===== src/rtl/stbc_sm_encoder_if.sv =====
// ---------------------------------------------------------------------------
// stbc_sm_encoder_if
//
// Groups the two handshake channels of the STBC spatial-modulation encoder.
//   data_in_valid / data_in / data_in_ready : 12-bit word intake
//                                             ([11:8] k, [7:4] s1, [3:0] s2)
//   tx_valid / tx_ready                     : output sample handshake
//   tx_r / tx_i                             : sample, signed Q-format, N bits
//   tx_slot / tx_ant / tx_last              : sample position tags
//   tx_done                                 : one-cycle end-of-block pulse
//
// modport master : the environment (word source and sample sink)
// modport slave  : the encoder
// ---------------------------------------------------------------------------
interface stbc_sm_encoder_if #(
    parameter int N = 32
);
    logic         data_in_valid;
    logic [11:0]  data_in;
    logic         data_in_ready;
    logic         tx_valid;
    logic         tx_ready;
    logic [N-1:0] tx_r;
    logic [N-1:0] tx_i;
    logic         tx_slot;
    logic [1:0]   tx_ant;
    logic         tx_last;
    logic         tx_done;

    modport master (
        output data_in_valid, data_in, tx_ready,
        input  data_in_ready, tx_valid, tx_r, tx_i, tx_slot, tx_ant, tx_last, tx_done
    );

    modport slave (
        input  data_in_valid, data_in, tx_ready,
        output data_in_ready, tx_valid, tx_r, tx_i, tx_slot, tx_ant, tx_last, tx_done
    );
endinterface


===== src/rtl/stbc_sm_encoder.sv =====
// ---------------------------------------------------------------------------
// stbc_sm_encoder
//
// Accepts one 12-bit word (dispersion index k, 16-QAM symbols s1 and s2) and
// streams the 4x2 STBC-SM transmit matrix as 8 complex samples: slot 0 on
// antennas 0..3, then slot 1 on antennas 0..3. A rotated Alamouti block sits
// on the antenna pair selected by k[3:2]; k[1:0] picks the rotation.
//
// Ports:
//   CLOCK_50   : clock, rising edge
//   sys_rst_n  : asynchronous active-low reset
//   bus        : stbc_sm_encoder_if.slave (word intake + sample stream)
// ---------------------------------------------------------------------------
module stbc_sm_encoder #(
    parameter int N      = 32,
    parameter int Q      = 22,
    parameter int A_UNIT = 1326355
) (
    input  logic               CLOCK_50,
    input  logic               sys_rst_n,
    stbc_sm_encoder_if.slave   bus
);

    // Level 3 needs two integer bits above the fraction plus sign.
    if (Q > N - 3) begin : g_q_range
        $error("stbc_sm_encoder: Q leaves no headroom for level 3");
    end

    localparam logic signed [N-1:0] A1 = N'(A_UNIT);
    localparam logic signed [N-1:0] A3 = (A1 <<< 1) + A1;

    typedef enum logic [1:0] {
        S_IDLE,
        S_EMIT,
        S_DONE
    } state_e;

    state_e      state_q, state_d;
    logic [2:0]  cnt_q,   cnt_d;
    logic [11:0] word_q,  word_d;

    logic accept;
    logic emit;

    // Gray 16-QAM: 00 -> -3, 01 -> -1, 11 -> +1, 10 -> +3.
    function automatic logic signed [N-1:0] qam_level(input logic [1:0] code);
        logic signed [N-1:0] lvl;
        case (code)
            2'b00:   lvl = -A3;
            2'b01:   lvl = -A1;
            2'b11:   lvl =  A1;
            default: lvl =  A3;
        endcase
        return lvl;
    endfunction

    // ---------------------------------------------------------------- FSM
    // NOTE: every always_comb output gets a default first, so no path can
    // leave a signal unassigned and infer a latch.
    always_comb begin
        state_d = state_q;
        cnt_d   = cnt_q;
        word_d  = word_q;
        accept  = bus.data_in_valid && (state_q != S_EMIT);
        emit    = (state_q == S_EMIT);

        case (state_q)
            S_IDLE: begin
                if (accept) begin
                    state_d = S_EMIT;
                    cnt_d   = 3'd0;
                    word_d  = bus.data_in;
                end
            end
            S_EMIT: begin
                if (bus.tx_ready) begin
                    if (cnt_q == 3'd7) begin
                        state_d = S_DONE;
                    end else begin
                        cnt_d = cnt_q + 3'd1;
                    end
                end
            end
            S_DONE: begin
                // Back-to-back words skip IDLE entirely.
                if (accept) begin
                    state_d = S_EMIT;
                    cnt_d   = 3'd0;
                    word_d  = bus.data_in;
                end else begin
                    state_d = S_IDLE;
                end
            end
            default: state_d = S_IDLE;
        endcase
    end

    // NOTE: sequential state uses non-blocking assignments so every flop
    // samples its _d value from before the edge.
    always_ff @(posedge CLOCK_50 or negedge sys_rst_n) begin
        if (!sys_rst_n) begin
            state_q <= S_IDLE;
            cnt_q   <= 3'd0;
            word_q  <= 12'd0;
        end else begin
            state_q <= state_d;
            cnt_q   <= cnt_d;
            word_q  <= word_d;
        end
    end

    // ------------------------------------------------------------ datapath
    logic signed [N-1:0] s1_r, s1_i, s2_r, s2_i;
    logic signed [N-1:0] ent_r, ent_i, rot_r, rot_i;
    logic [1:0]          ant_a, ant_b;
    logic [1:0]          ant;
    logic                slot;

    always_comb begin
        s1_r = qam_level(word_q[7:6]);
        s1_i = qam_level(word_q[5:4]);
        s2_r = qam_level(word_q[3:2]);
        s2_i = qam_level(word_q[1:0]);
        ant  = cnt_q[1:0];
        slot = cnt_q[2];

        case (word_q[11:10])
            2'd0:    begin ant_a = 2'd0; ant_b = 2'd1; end
            2'd1:    begin ant_a = 2'd2; ant_b = 2'd3; end
            2'd2:    begin ant_a = 2'd0; ant_b = 2'd2; end
            default: begin ant_a = 2'd1; ant_b = 2'd3; end
        endcase

        // Slot 0: (s1, s2); slot 1: (-conj(s2), conj(s1)).
        ent_r = '0;
        ent_i = '0;
        if (ant == ant_a) begin
            ent_r = slot ? -s2_r : s1_r;
            ent_i = slot ?  s2_i : s1_i;
        end else if (ant == ant_b) begin
            ent_r = slot ?  s1_r : s2_r;
            ent_i = slot ? -s1_i : s2_i;
        end

        // Rotation by j^k[1:0]; negating an idle-antenna zero stays exactly 0.
        case (word_q[9:8])
            2'd0:    begin rot_r =  ent_r; rot_i =  ent_i; end
            2'd1:    begin rot_r = -ent_i; rot_i =  ent_r; end
            2'd2:    begin rot_r = -ent_r; rot_i = -ent_i; end
            default: begin rot_r =  ent_i; rot_i = -ent_r; end
        endcase
    end

    // Outputs are gated by state so reset forces them to 0 immediately.
    always_comb begin
        bus.data_in_ready = !emit;
        bus.tx_valid      = emit;
        bus.tx_r          = emit ? rot_r : '0;
        bus.tx_i          = emit ? rot_i : '0;
        bus.tx_slot       = emit & slot;
        bus.tx_ant        = emit ? ant : 2'd0;
        bus.tx_last       = emit & (cnt_q == 3'd7);
        bus.tx_done       = (state_q == S_DONE);
    end

endmodule


===== src/flat_wrapper.sv =====
// flat-port wrapper written by rule: the top's interface ports become plain ports
module stbc_sm_encoder_flat 
#(
    parameter int N      = 32,
    parameter int Q      = 22,
    parameter int A_UNIT = 1326355
)
  (CLOCK_50, sys_rst_n, bus_data_in_valid, bus_data_in, bus_tx_ready, bus_data_in_ready, bus_tx_valid, bus_tx_r, bus_tx_i, bus_tx_slot, bus_tx_ant, bus_tx_last, bus_tx_done);
  stbc_sm_encoder_if #(.N(N)) bus_i ();
  input  logic CLOCK_50;
  input  logic sys_rst_n;
  input wire logic [$bits(bus_i.data_in_valid)-1:0] bus_data_in_valid;
  input wire logic [$bits(bus_i.data_in)-1:0] bus_data_in;
  input wire logic [$bits(bus_i.tx_ready)-1:0] bus_tx_ready;
  output wire logic [$bits(bus_i.data_in_ready)-1:0] bus_data_in_ready;
  output wire logic [$bits(bus_i.tx_valid)-1:0] bus_tx_valid;
  output wire logic [$bits(bus_i.tx_r)-1:0] bus_tx_r;
  output wire logic [$bits(bus_i.tx_i)-1:0] bus_tx_i;
  output wire logic [$bits(bus_i.tx_slot)-1:0] bus_tx_slot;
  output wire logic [$bits(bus_i.tx_ant)-1:0] bus_tx_ant;
  output wire logic [$bits(bus_i.tx_last)-1:0] bus_tx_last;
  output wire logic [$bits(bus_i.tx_done)-1:0] bus_tx_done;
  assign bus_i.data_in_valid = bus_data_in_valid;
  assign bus_i.data_in = bus_data_in;
  assign bus_i.tx_ready = bus_tx_ready;
  assign bus_data_in_ready = bus_i.data_in_ready;
  assign bus_tx_valid = bus_i.tx_valid;
  assign bus_tx_r = bus_i.tx_r;
  assign bus_tx_i = bus_i.tx_i;
  assign bus_tx_slot = bus_i.tx_slot;
  assign bus_tx_ant = bus_i.tx_ant;
  assign bus_tx_last = bus_i.tx_last;
  assign bus_tx_done = bus_i.tx_done;
  stbc_sm_encoder #(.N(N), .Q(Q), .A_UNIT(A_UNIT)) u_core (.CLOCK_50(CLOCK_50), .sys_rst_n(sys_rst_n), .bus(bus_i));
endmodule

===== config.mk =====
export PLATFORM = ihp-sg13g2
export DESIGN_NAME = stbc_sm_encoder_flat
export DESIGN_NICKNAME = d
export VERILOG_FILES = /design/src/rtl/stbc_sm_encoder_if.sv /design/src/rtl/stbc_sm_encoder.sv /design/src/flat_wrapper.sv
export SDC_FILE = /design/constraint.sdc
export NUM_CORES = 1
export LEC_CHECK = 0
export BUFFER_PORTS_ARGS = -buffer_cell sg13g2_buf_2
export CAP_MARGIN = 15
export CORE_MARGIN = 18
export CORE_UTILIZATION = 48
export CTS_BUF_LIST = sg13g2_buf_16
export DETAILED_ROUTE_END_ITERATION = 8
export PLACE_DENSITY = 0.81
export RECOVER_POWER = 100
export SKIP_LAST_GASP = 1
export SLEW_MARGIN = 20
export SYNTH_ARGS = -nofsm -noshare
export SYNTH_HDL_FRONTEND = slang
export SYNTH_SLANG_ARGS = --single-unit
export TNS_END_PERCENT = 30

===== constraint.sdc =====
create_clock -name CLOCK_50 -period 1.64 [get_ports CLOCK_50]
set_input_delay 0.164 -clock CLOCK_50 [delete_from_list [all_inputs] [get_ports CLOCK_50]]
set_output_delay 0.164 -clock CLOCK_50 [all_outputs]
set_load 0.03 [all_outputs]

# Word-level counts from Yosys, hierarchy flattened
# Cells that the tools add are included.
totals:
  register_bits: 17
  in_bits: 16
  output_inout_bits: 71
op_classes:
  n_eq_ne: 23
  add_sub_neg: 5
  reduce_logical: 15
  muxes: 28
  n_bitwise: 2
op_table:
  columns: ["cell", "count"]
  rows:
  - ["case mux 32 bit (3 select lines)", 6]
  - ["2-to-1 mux 32 bit", 10]
  - ["negator 32 bit", 4]
  - ["equality test 2 x 1 -> 1 bit, second input constant", 7]
  - ["equality test 2 bit, second input constant", 7]
  - ["zero test 2 bit", 7]
  - ["2-to-1 mux 3 bit", 3]
  - ["2-to-1 mux 2 bit", 4]
  - ["case mux 2 bit (2 select lines)", 2]
  - ["!= test 2 x 1 -> 1 bit, second input constant", 3]
  - ["!= test 2 bit, second input constant", 3]
  - ["case mux 2 bit (3 select lines)", 1]
  - ["case mux 3 bit (2 select lines)", 1]
  - ["equality test 2 bit", 2]
  - ["AND reduction 4 bit", 1]
  - ["OR reduction 2 bit", 2]
  - ["adder 3 x 1 -> 3 bit, second input constant", 1]
  - ["equality test 3 bit, second input constant", 1]
  - ["AND reduction 3 bit", 1]
  - ["AND 1 bit", 2]
  - ["AND reduction 2 bit", 1]
  - ["nonzero test 2 bit", 1]
  - ["logical AND 1 bit", 1]
  - ["zero test 1 bit", 1]
  - ["2-to-1 mux 1 bit", 1]

# Logic depth before layout (Yosys ltp)
# Gate-level depths: netlist of run 1.
depth:
  ltp_word: 9
  ltp_mapped: 9
  ltp_nobuf: 7

# Least setup slack after synthesis of run 1
# OpenSTA, ideal clock, no wires.
synth_path:
  kind: "flip-flop to output port"
  start: "register u_core.cnt_q[1]"
  end: "output bus_tx_r[14]"
  stages_incl_launch_ff: 9
  path_slack_ps: -151
  required_time_ps: 1476
  t_arrival_ps: 1627
  cell_sequence: "dfrbpq_1 buf_8 nor2b_1 a221oi_1 nor4_1 nor4_2 mux2_1 o21ai_1 buf_1"
synth_via:
  elab_chain_len: 6
synth_rtl:
  columns: ["item", "line", "rtl"]
  rows:
  - ["start: declaration", "stbc_sm_encoder.sv:39", "logic [2:0] cnt_q, cnt_d;"]
  - ["start signal: assignment", "stbc_sm_encoder.sv:107", "cnt_q <= cnt_d;"]
  - ["equality test 2 bit", "stbc_sm_encoder.sv:140", "end else if (ant == ant_b) begin"]
  - ["2-to-1 mux 32 bit", "stbc_sm_encoder.sv:140", null]
  - ["2-to-1 mux 32 bit", "stbc_sm_encoder.sv:137", "if (ant == ant_a) begin"]
  - ["negator 32 bit (on tied branches)", "stbc_sm_encoder.sv:149, stbc_sm_encoder.sv:148", null]
  - ["case mux 32 bit (3 select lines) (*)", "stbc_sm_encoder.sv:146", "case (word_q[9:8])"]
  - ["2-to-1 mux 32 bit (*)", "stbc_sm_encoder.sv:158", "bus.tx_r = emit ? rot_r : '0;"]
  - ["end: declaration", "flat_wrapper.sv:17", "output wire logic [$bits(bus_i.tx_r)-1:0] bus_tx_r;"]
# Every way passes the cells marked *; elsewhere a longest branch is shown, timed or not.

# Final worst setup path of run 1
layout_path:
  start: "register u_core.word_q[10]"
  end: "output bus_tx_r[22]"
layout_via:
  elab_chain_len: 8
layout_rtl:
  columns: ["item", "line", "rtl"]
  rows:
  - ["start: declaration", "stbc_sm_encoder.sv:40", "logic [11:0] word_q, word_d;"]
  - ["start signal: assignment", "stbc_sm_encoder.sv:108", "word_q <= word_d;"]
  - ["equality test 2 bit / zero test 2 bit (equally long branches)", "stbc_sm_encoder.sv:127", "case (word_q[11:10])"]
  - ["case mux 2 bit (2 select lines) / OR reduction 2 bit (equally long branches)", null, null]
  - ["equality test 2 bit / case mux 2 bit (2 select lines) (equally long branches)", "stbc_sm_encoder.sv:140, stbc_sm_encoder.sv:127", null]
  - ["2-to-1 mux 32 bit / equality test 2 bit (equally long branches)", "stbc_sm_encoder.sv:140, stbc_sm_encoder.sv:137", null]
  - ["2-to-1 mux 32 bit", "stbc_sm_encoder.sv:137", null]
  - ["negator 32 bit (on tied branches)", "stbc_sm_encoder.sv:149, stbc_sm_encoder.sv:148", null]
  - ["case mux 32 bit (3 select lines) (*)", "stbc_sm_encoder.sv:146", null]
  - ["2-to-1 mux 32 bit (*)", "stbc_sm_encoder.sv:158", null]
# Marked as above.

==> results of run 1 <==
## synth_stat cells, drive strengths merged, types with 2 or more instances
cell     n
nand4    2
a221oi   3
inv      6
buf     67
a21oi   15
a21o     3
and2     4
nor3     7
o21ai   17
nand2b   3
nor2     9
dfrbpq  17
mux2    15
xnor2    9
nor4     4
nand2   21
and3     2
nor2b    9
xor2     3
## sequential cells by signal (all words and copies together) (netlist names)
signal,count
u_core.state_q,2
u_core.cnt_q,3
u_core.word_q,12
## cell type report
class / instances / area (um2)
clock buffer: 5 / 227
clock inverter: 3 / 16.3
fill: 215 / 1230
inverter: 6 / 32.7
multi-input combinational: 128 / 1480
sequential: 17 / 840
timing repair buffer: 126 / 1590
## through the flow
step | TNS [ns] | setup slack [ns] | util [%] | area (um2) | cells
2_1_floorplan | -2.61 | -0.134 | - | 2770 | 218
3_3_place_gp | 0 | 0.0435 | 59.3 | 3210 | 261
5_1_grt | -5.37 | -0.137 | 77.3 | 4180 | 285
3_5_place_dp | -0.260 | -0.0341 | 59.3 | 3210 | 261
6_report | -1.16 | -0.0669 | 77.3 | 4180 | 285
4_1_cts | -0.199 | -0.0113 | 67.4 | 3650 | 276
## routing by layer
metal	GRT usage [%]	up-vias
Metal5	0	-
Metal3	11.3	48
Metal4	0	0
Metal2	17.7	711
Metal1	-	818
## worst max-delay path by stage
stage                                        from            to  slack, ns  cells after the start
floorplan             u_core.cnt_q[1]$_DFFE_PN0P_  bus_tx_r[14]      -0.13                      8
CTS                   u_core.cnt_q[1]$_DFFE_PN0P_   bus_tx_i[9]      -0.01                      9
detailed placement  u_core.word_q[10]$_DFFE_PN0P_   bus_tx_r[2]      -0.03                     10
global route          u_core.cnt_q[1]$_DFFE_PN0P_  bus_tx_r[22]      -0.14                     11
finish              u_core.word_q[10]$_DFFE_PN0P_  bus_tx_r[22]      -0.07                     11
global placement      u_core.cnt_q[0]$_DFFE_PN0P_  bus_tx_r[14]       0.04                     10
## worst register-to-register path: cells and delay by family (launching register included)
kind | cells | stage delay (ns)
AO/OA/AOI/OAI | 2 | 0.15
flip-flops | 1 | 0.16
buffers and inverters | 4 | 0.45
AND/OR/NAND/NOR | 2 | 0.29
## timing repair
action / 4_1_cts / 5_1_grt
setup buffers: 7 / 10
gates resized for setup: 31 / 55
setup endpoints to repair: 60 / 62
pin swaps: 4 / 9
endpoints found under the hold margin: 0 / 0
## kinds of logic after synthesis
kind of cell	Yosys count	synth area share, %
muxes	15	9.91
and+or+nand+nor	63	20.4
xor gates and xnor gates	12	6.30
DFF	17	30.1
buffers and inverters	73	19.8
AOI/OAI and AO/OA	38	13.5
==> results.md, run 1 <==
- Status: finished with violations
- Failing checks: negative setup slack
- Port Buffers: 86
- WP data required: 1.48 ns
- WL/cell: 26.1 um
- Starting Density: between 50% and 60%
- Vias per inst: 5.53
- Drt drc: 0
- HPWL Detailed: approximately 5100 um
- Critical R2R Launch: u_core.state_q[1]$_DFFE_PN0P_
- R2R Setup Slk: 0.46 ns
- Nets@finish: 300
- Crit-path max FO: 7
- Hold Startpoint: bus_data_in[8]
- Gr ovfl total: 0
- Initial DRC count: 149
- Slew Limit Headroom: roughly nine tenths
- Worst-path cell chain: nor2b_2, a221oi_1, buf_2, buf_2, nor2_2, nor4_2, mux2_1, o21ai_1, buf_2, buf_8, buf_4
- Slew @ Worst Pin: 0.255 ns
- Max-fanout violation count: 0
- Tmin final: between 1.5 and 2 ns
- Setup slack after layout: -0.0669 ns
- CP Launch Type: flip-flop
- Period utilization: 104%
- Worst r2r dst: u_core.cnt_q[0]$_DFFE_PN0P_
- Synth area leaders: dfrbpq_1 30%, buf_1 16%, mux2_1 9.2%
- Worst path bufs/invs: 5
- Leading area contributor after synthesis: dfrbpq_1
- WHS Endpoint: u_core.word_q[8]$_DFFE_PN0P_
- F_max: 586 MHz
- Vert. Die Dim: approximately 110 um
- Worst Hold Path Cells: 3
- Clock buffer depth: 2
- Max_cap viols: 0
- N_diodes: 0
- Slowest CP cell: dfrbpq_2
- Reg2Reg Depth: 8
- H-tree levels: 2
- Clk root buf: buf_16
- RSZ-0062 raised after global routing: true
- CTS tree: done
- Slew Viols, Final: 0
- Yosys reg bits: 17
- Layout Skew: about 0.0019 ns
- Commonest non-fill, non-tap cell in the layout: buf_2
- Worst-path clk slew: roughly 0.020 ns
- YS warnings: 1
- Initial antenna violation count: 0
- DR vias: between 1,500 and 2,000
- Core Area: 5410 um2
- Average size of a mapped cell: 12.7 um2
- Worst hold path class: primary input to flip-flop
- Tapcell Cnt: 0
- Dominant synthesized flop cell: dfrbpq_1
- DRT Metal2 WL: 4040 um
- Top layer in use: Metal4
- Crit path max-delay family: buffers and inverters
- First-pass GRT wire length: a little under 10,000 um
- Largest net degree at the start of global routing: 9
- Skew-Pair Late Insertion Delay: 0.13 ns
- Post-Syn Area: 2770 um2
- Wire length on Metal4: 190 um
- DRT antenna net count: 0
- Area share of the largest cell type after synthesis: 30.1%
- Area grow syn2layout: 51.2%
- Total clock sinks: 17
- Mapped Nets: 234
- Row count: 19
- Worst path max stage delay: 0.20 ns
- Commonest cells after routing, fill and taps aside: 61 x buf_2, 32 x buf_1, 22 x buf_8
- Hold buffers post-CTS: 0
- Routed wl Metal3: about 3200 um
- Final WL: 7450 um
- Number of distinct library cells after synthesis: 29
- First drt pass iteration count: 4
- Endpoints failing setup: 23
- Setup CP Type: flip-flop to primary output
- Min Hold Slack: slightly above 0.2 ns
- Die W: 112 um
- Sequential-to-total area share from yosys stat: 30.1%
- Vias in the first global route: 1,468
- Worst EP arrival: 1.54 ns
- Routability Congestion: 0.497
- CP endpoint kind: primary output
- Final Hold Fails: 0
- Total Routing Usage GR: under 10%
- Critical Path Most Common Cell: buf_2
- Cells after Synth: around 220
- Die area: 12,500 um2
- Share of layout cells above drive strength 1: between 40% and 50%
- IO Pins: between 80 and 90
- TritonCTS Buffers: 5
Power of run 1 is left out: the tool's default activity adds up to more than one toggle a clock period on the data nets, which glitch-free logic cannot reach.
==> run 2, diff against run 1 <==
--- a/config.mk
+++ b/config.mk
@@ -7,11 +7,13 @@
 export LEC_CHECK = 0
 export BUFFER_PORTS_ARGS = -buffer_cell sg13g2_buf_2
 export CAP_MARGIN = 15
+export CELL_PAD_IN_SITES_DETAIL_PLACEMENT = 1
+export CELL_PAD_IN_SITES_GLOBAL_PLACEMENT = 2
 export CORE_MARGIN = 18
-export CORE_UTILIZATION = 48
+export CORE_UTILIZATION = 27
 export CTS_BUF_LIST = sg13g2_buf_16
 export DETAILED_ROUTE_END_ITERATION = 8
-export PLACE_DENSITY = 0.81
+export PLACE_DENSITY_LB_ADDON = 0.1
 export RECOVER_POWER = 100
 export SKIP_LAST_GASP = 1
 export SLEW_MARGIN = 20
==> run 2 against run 1 <==
Effect of this change:
- the flow still finishes with violations (negative setup slack)
- utilization is 37 points lower
- sequential cell count stayed put
- setup slack better by 0.017 ns
- clock skew is 0.00072 ns lower
- non-clock buffer count is 5 higher
- critical path depth stayed put
- design area is 4.2% lower
- wire length is 1.1% higher
- clock-buffer cell count stayed put
- register-to-register slack better by 0.03 ns
- critical path type unchanged
- critical endpoint is now bus_tx_r[28]
==> results.md, run 2 (same netlist as run 1, synthesis figures left out) <==
- Vias per inst: 5.22
- Die W: 137 um
- RSZ-0062 raised after global routing: true
- Die area: ~19,000 um2
- Clock buffer depth: 2
- Slew Viols, Final: 0
- Period utilization: 103%
- CP endpoint kind: primary output
- Tapcell Cnt: 0
- Row count: 26
- Hold Startpoint: bus_data_in[8]
- Setup slack after layout: -0.0495 ns
- Nets@finish: 305
- HPWL Detailed: 6120 um
- First-pass GRT wire length: around 12,000 um
- Routed wl Metal3: 3330 um
- Status: finished with violations
- DRT Metal2 WL: about 4200 um
- Critical R2R Launch: u_core.state_q[1]$_DFFE_PN0P_
- Core Area: 9910 um2
- Total Routing Usage GR: approximately 5.5%
- Largest net degree at the start of global routing: 9
- F_max: just under 600 MHz
- Hold buffers post-CTS: 0
- DRT antenna net count: 0
- Reg2Reg Depth: 8
- Total clock sinks: 17
- Register name with the most flops: u_core.word_q
- CTS tree: done
- Vert. Die Dim: 137 um
- TritonCTS Buffers: 5
- Skew-Pair Late Insertion Delay: 0.13 ns
- Area grow syn2layout: 44.9%
- First drt pass iteration count: 3
- N_diodes: 0
- Commonest non-fill, non-tap cell in the layout: buf_2
- Worst-path clk slew: 0.02 ns
- WP data required: 1.48 ns
- Slowest CP cell: dfrbpq_1
- Worst path max stage delay: 0.18 ns
- Commonest cells after routing, fill and taps aside: 74 x buf_2, 35 x buf_1, 20 x nand2_1
- CP Launch Type: flip-flop
- WL/cell: approximately 26 um
- Final WL: ~7500 um
- Wire length on Metal4: 13 um
- Crit-path max FO: 8
- DR vias: 1,513
- Vias in the first global route: roughly 1,700
- H-tree levels: 2
- Worst EP arrival: 1.53 ns
- Worst r2r dst: u_core.cnt_q[0]$_DFFE_PN0P_
- Endpoints failing setup: 32
- Starting Density: 27.9%
- Drt drc: 0
- IO Pins: 87
- WHS Endpoint: u_core.word_q[8]$_DFFE_PN0P_
- Gr ovfl total: 0
- Max-fanout violation count: 0
- Final Hold Fails: 0
- Port Buffers: between 80 and 90
- Tmin final: 1.69 ns
- Layout Skew: 0.00120 ns
- Initial DRC count: 44
- Slew @ Worst Pin: just under 0.4 ns
- Max_cap viols: 0
- Initial antenna violation count: 0
- Clk root buf: buf_16
- Slew Limit Headroom: 84.2%
- Placement Setup Slack: -0.0756 ns
- Max FFs per register: 12
- Failing checks: negative setup slack
- Worst-path cell chain: buf_2, and3_1, a221oi_1, buf_2, nor4_2, nor4_2, mux2_1, o21ai_1, buf_4, buf_16, buf_8
- Routability Congestion: 0.557
- Worst hold path class: primary input to flip-flop
- Share of layout cells above drive strength 1: around 41%
- Setup CP Type: flip-flop to primary output
- R2R Setup Slk: roughly 0.5 ns
- Worst Hold Path Cells: 3
- Top Registers: u_core.word_q (12), u_core.cnt_q (3), u_core.state_q (2)
-- run 2: layout make-up --
| class | count | area (um2) |
|---|---|---|
| clock buffer | 5 | 227 |
| timing repair buffer | 131 | 1440 |
| fill | 732 | 5900 |
| sequential | 17 | 838 |
| multi-input combinational | 128 | 1460 |
| clock inverter | 3 | 16.3 |
| inverter | 6 | 32.7 |
-- run 2: critical path, delay by kind of cell, from the launching register on --
kind	cells	cell delay, ns
compound gates	2	0.20
flops	1	0.18
buf+inv	5	0.57
mux	1	0.13
simple gates	3	0.31
-- run 2: metal layers --
layer	vias to the layer above	part of all wire, %	global-route usage (%)
Metal5	-	0	0
Metal4	0	0.17	0
Metal3	4	44	8.74
Metal2	680	56	13.9
Metal1	829	-	-
-- run 2: worst max-delay path by stage --
| stage | start | to | slack [ns] | depth (start not counted) |
|---|---|---|---|---|
| after floorplan | u_core.cnt_q[1]$_DFFE_PN0P_ | bus_tx_r[14] | -0.13 | 8 |
| final | u_core.cnt_q[0]$_DFFE_PN0P_ | bus_tx_r[28] | -0.05 | 11 |
| after global routing | u_core.cnt_q[0]$_DFFE_PN0P_ | bus_tx_r[28] | -0.20 | 11 |
| after detailed placement | u_core.cnt_q[0]$_DFFE_PN0P_ | bus_tx_i[22] | -0.08 | 9 |
| after global placement | u_core.cnt_q[0]$_DFFE_PN0P_ | bus_tx_i[31] | -0.04 | 10 |
| after CTS | u_core.cnt_q[0]$_DFFE_PN0P_ | bus_tx_r[14] | -0.07 | 11 |
-- run 2: repair_timing --
item	4_1_cts	5_1_grt
setup buffers	14	0
setup endpoints to repair	61	62
resized for setup	50	5
pin swaps	7	6
endpoints found under the hold margin	0	0
-- run 2: stage by stage --
step                      util, %  hold slack [ns]  instance area (um2)  TNS, ns  std cells
after floorplan                 -            0.252                 2770    -2.61        218
after global placement       33.3            0.318                 3300   -0.342        271
after detailed placement     33.3            0.322                 3300   -0.597        271
after CTS                    40.4            0.207                 4000    -2.05        291
after global routing         40.5            0.210                 4010   -10.28        290
final                        40.5            0.206                 4010   -0.778        290
Power of run 2 is left out for the same reason.
==> run 3, diff against run 2 <==
--- a/config.mk
+++ b/config.mk
@@ -13,7 +13,7 @@
 export CORE_UTILIZATION = 27
 export CTS_BUF_LIST = sg13g2_buf_16
 export DETAILED_ROUTE_END_ITERATION = 8
-export PLACE_DENSITY_LB_ADDON = 0.1
+export PLACE_DENSITY = 0.93
 export RECOVER_POWER = 100
 export SKIP_LAST_GASP = 1
 export SLEW_MARGIN = 20
==> run 3 against run 2 <==
Effect of this change:
- the flow still finishes with violations (negative setup slack)
- register-to-register slack worse by 0.20 ns
- non-clock buffer count down 1
- final cell count down 0.34%
- global-route usage up 0.26 points
- wire length up 11%
- critical endpoint is now bus_tx_i[24]
- sequential share of layout area down 1.7 points
- die area unchanged
- hold slack better by 0.0094 ns
- highest routed layer unchanged
==> results.md, run 3 (same netlist as run 1, synthesis figures left out) <==
- Row count: 26
- WP data required: approximately 1.5 ns
- Port Buffers: 86
- H-tree levels: 2
- CTS tree: done
- Final WL: 8350 um
- Wire length on Metal4: 73 um
- Worst-path clk slew: 0.02 ns
- N_diodes: 0
- Vias in the first global route: 1,668
- Area grow syn2layout: 58.3%
- Max FFs per register: 12
- CP endpoint kind: primary output
- Gr ovfl total: 0
- Status: finished with violations
- Nets@finish: 304
- Core Area: 9910 um2
- Period utilization: 105%
- WL/cell: 28.9 um
- Endpoints failing setup: 56
- Clock buffer depth: 2
- Setup CP Type: flip-flop to primary output
- First-pass GRT wire length: 12,300 um
- Fillers: 688
- Worst Hold Path Cells: 3
- Die W: 137 um
- DRT Metal2 WL: 4400 um
- Vert. Die Dim: 137 um
- Max-fanout violation count: 0
- IO Pins: 87
- Routed wl Metal3: 3880 um
- Top Registers: u_core.word_q (12), u_core.cnt_q (3), u_core.state_q (2)
- Total clock sinks: 17
- Slowest CP cell: a221oi_1
- Commonest non-fill, non-tap cell in the layout: buf_2
- Total Routing Usage GR: 5.77%
- Reg2Reg Depth: 8
- Worst EP arrival: between 1.5 and 2 ns
- HPWL Detailed: 6000 um
- Register name with the most flops: u_core.word_q
- Slew Limit Headroom: between 90% and 100%
- Largest net degree at the start of global routing: 9
- DR vias: between 1,500 and 2,000
- Setup slack after layout: -0.0815 ns
- Worst hold path class: primary input to flip-flop
- Clk root buf: buf_16
- Finished Layout Cells: 289
- Starting Density: 27.9%
- Crit-path max FO: 8
- Layout Skew: 0.00140 ns
- Share of layout cells above drive strength 1: 41.2%
- Failing checks: negative setup slack
- TritonCTS Buffers: 5
- RSZ-0062 raised after global routing: true
- Skew-Pair Late Insertion Delay: around 0.13 ns
- Tapcell Cnt: 0
- Initial DRC count: around 110
- Commonest cells after routing, fill and taps aside: 45 x buf_2, 37 x buf_1, 22 x buf_4
- Routability Congestion: slightly below 0.6
- Slew Viols, Final: 0
- Initial antenna violation count: 0
- Max_cap viols: 0
- Worst path max stage delay: 0.23 ns
- F_max: 581 MHz
- Worst-path cell chain: nor2b_2, a221oi_1, buf_2, buf_1, a21oi_1, o21ai_1, and2_1, a21oi_1, buf_2, buf_4, buf_4
- Slew @ Worst Pin: 0.223 ns
- Die area: 18,800 um2
- CP Launch Type: flip-flop
- Top layer in use: Metal4
- Vias per inst: 5.41
- First drt pass iteration count: 4
- Drt drc: 0
- DRT antenna net count: 0
- Tmin final: about 1.7 ns
- Placed insts: around 260
- Final Hold Fails: 0
run 3: changes by cell type in the layout (fill, tap and decap cells not counted), moves of 2 or more:
cell and delta:
a21oi_1 -4, buf_16 +8, buf_1 +2, buf_4 +19
buf_2 -29, a21oi_2 +4
run 3: final cells by class:
type / instances / area (um2) / share of cell area [%]
clock buffers: 5 / 227 / 5.18
inverters: 6 / 32.7 / 0.746
clock inverters: 3 / 16.3 / 0.373
multi-input cells: 128 / 1460 / 33.3
flip-flops and latches: 17 / 840 / 19.2
repair buffers: 130 / 1810 / 41.2
run 3: final timing paths:
kind                            slack, ns                     startpoint                      endpoint
worst max-delay path                -0.08    u_core.cnt_q[1]$_DFFE_PN0P_                  bus_tx_i[24]
worst min-delay path                 0.22                 bus_data_in[8]  u_core.word_q[8]$_DFFE_PN0P_
worst max register to register       0.29  u_core.state_q[0]$_DFFE_PN0P_   u_core.cnt_q[0]$_DFFE_PN0P_
worst min register to register       0.32   u_core.word_q[4]$_DFFE_PN0P_  u_core.word_q[4]$_DFFE_PN0P_
max in group asynchronous            1.08                      sys_rst_n  u_core.word_q[4]$_DFFE_PN0P_
min in group asynchronous            0.29                      sys_rst_n  u_core.word_q[7]$_DFFE_PN0P_
run 3: repair_timing:
item	in CTS	in global routing
setup endpoints to repair	61	61
hold buffers	0	0
setup buffers	11	8
cloned	0	0
resized for setup	58	42
hold endpoints to repair	0	0
pin swaps	6	6
run 3: critical path, delay by kind of cell, from the launching register on:
kind            cells  cell delay (ns)
flops               1             0.20
simple gates        2             0.22
buf+inv             5             0.55
compound gates      4             0.46
run 3: per-layer routing:
layer	track usage (%)	vias to the layer above
Metal5	0	-
Metal4	0	0
Metal3	9.46	16
Metal2	14.2	721
Metal1	-	826
run 3: stage by stage:
stage	setup TNS [ns]	hold WS [ns]	setup WS [ns]	cell area, um2	util [%]
global route	-10.66	0.217	-0.222	4380	44.2
global placement	0	0.321	0.00879	3230	32.6
floorplan	-2.61	0.252	-0.134	2770	-
CTS	-0.982	0.213	-0.0510	4080	41.2
finish	-3.37	0.215	-0.0815	4380	44.2
detailed placement	-0.770	0.323	-0.0681	3230	32.6
Power of run 3 is left out for the same reason.
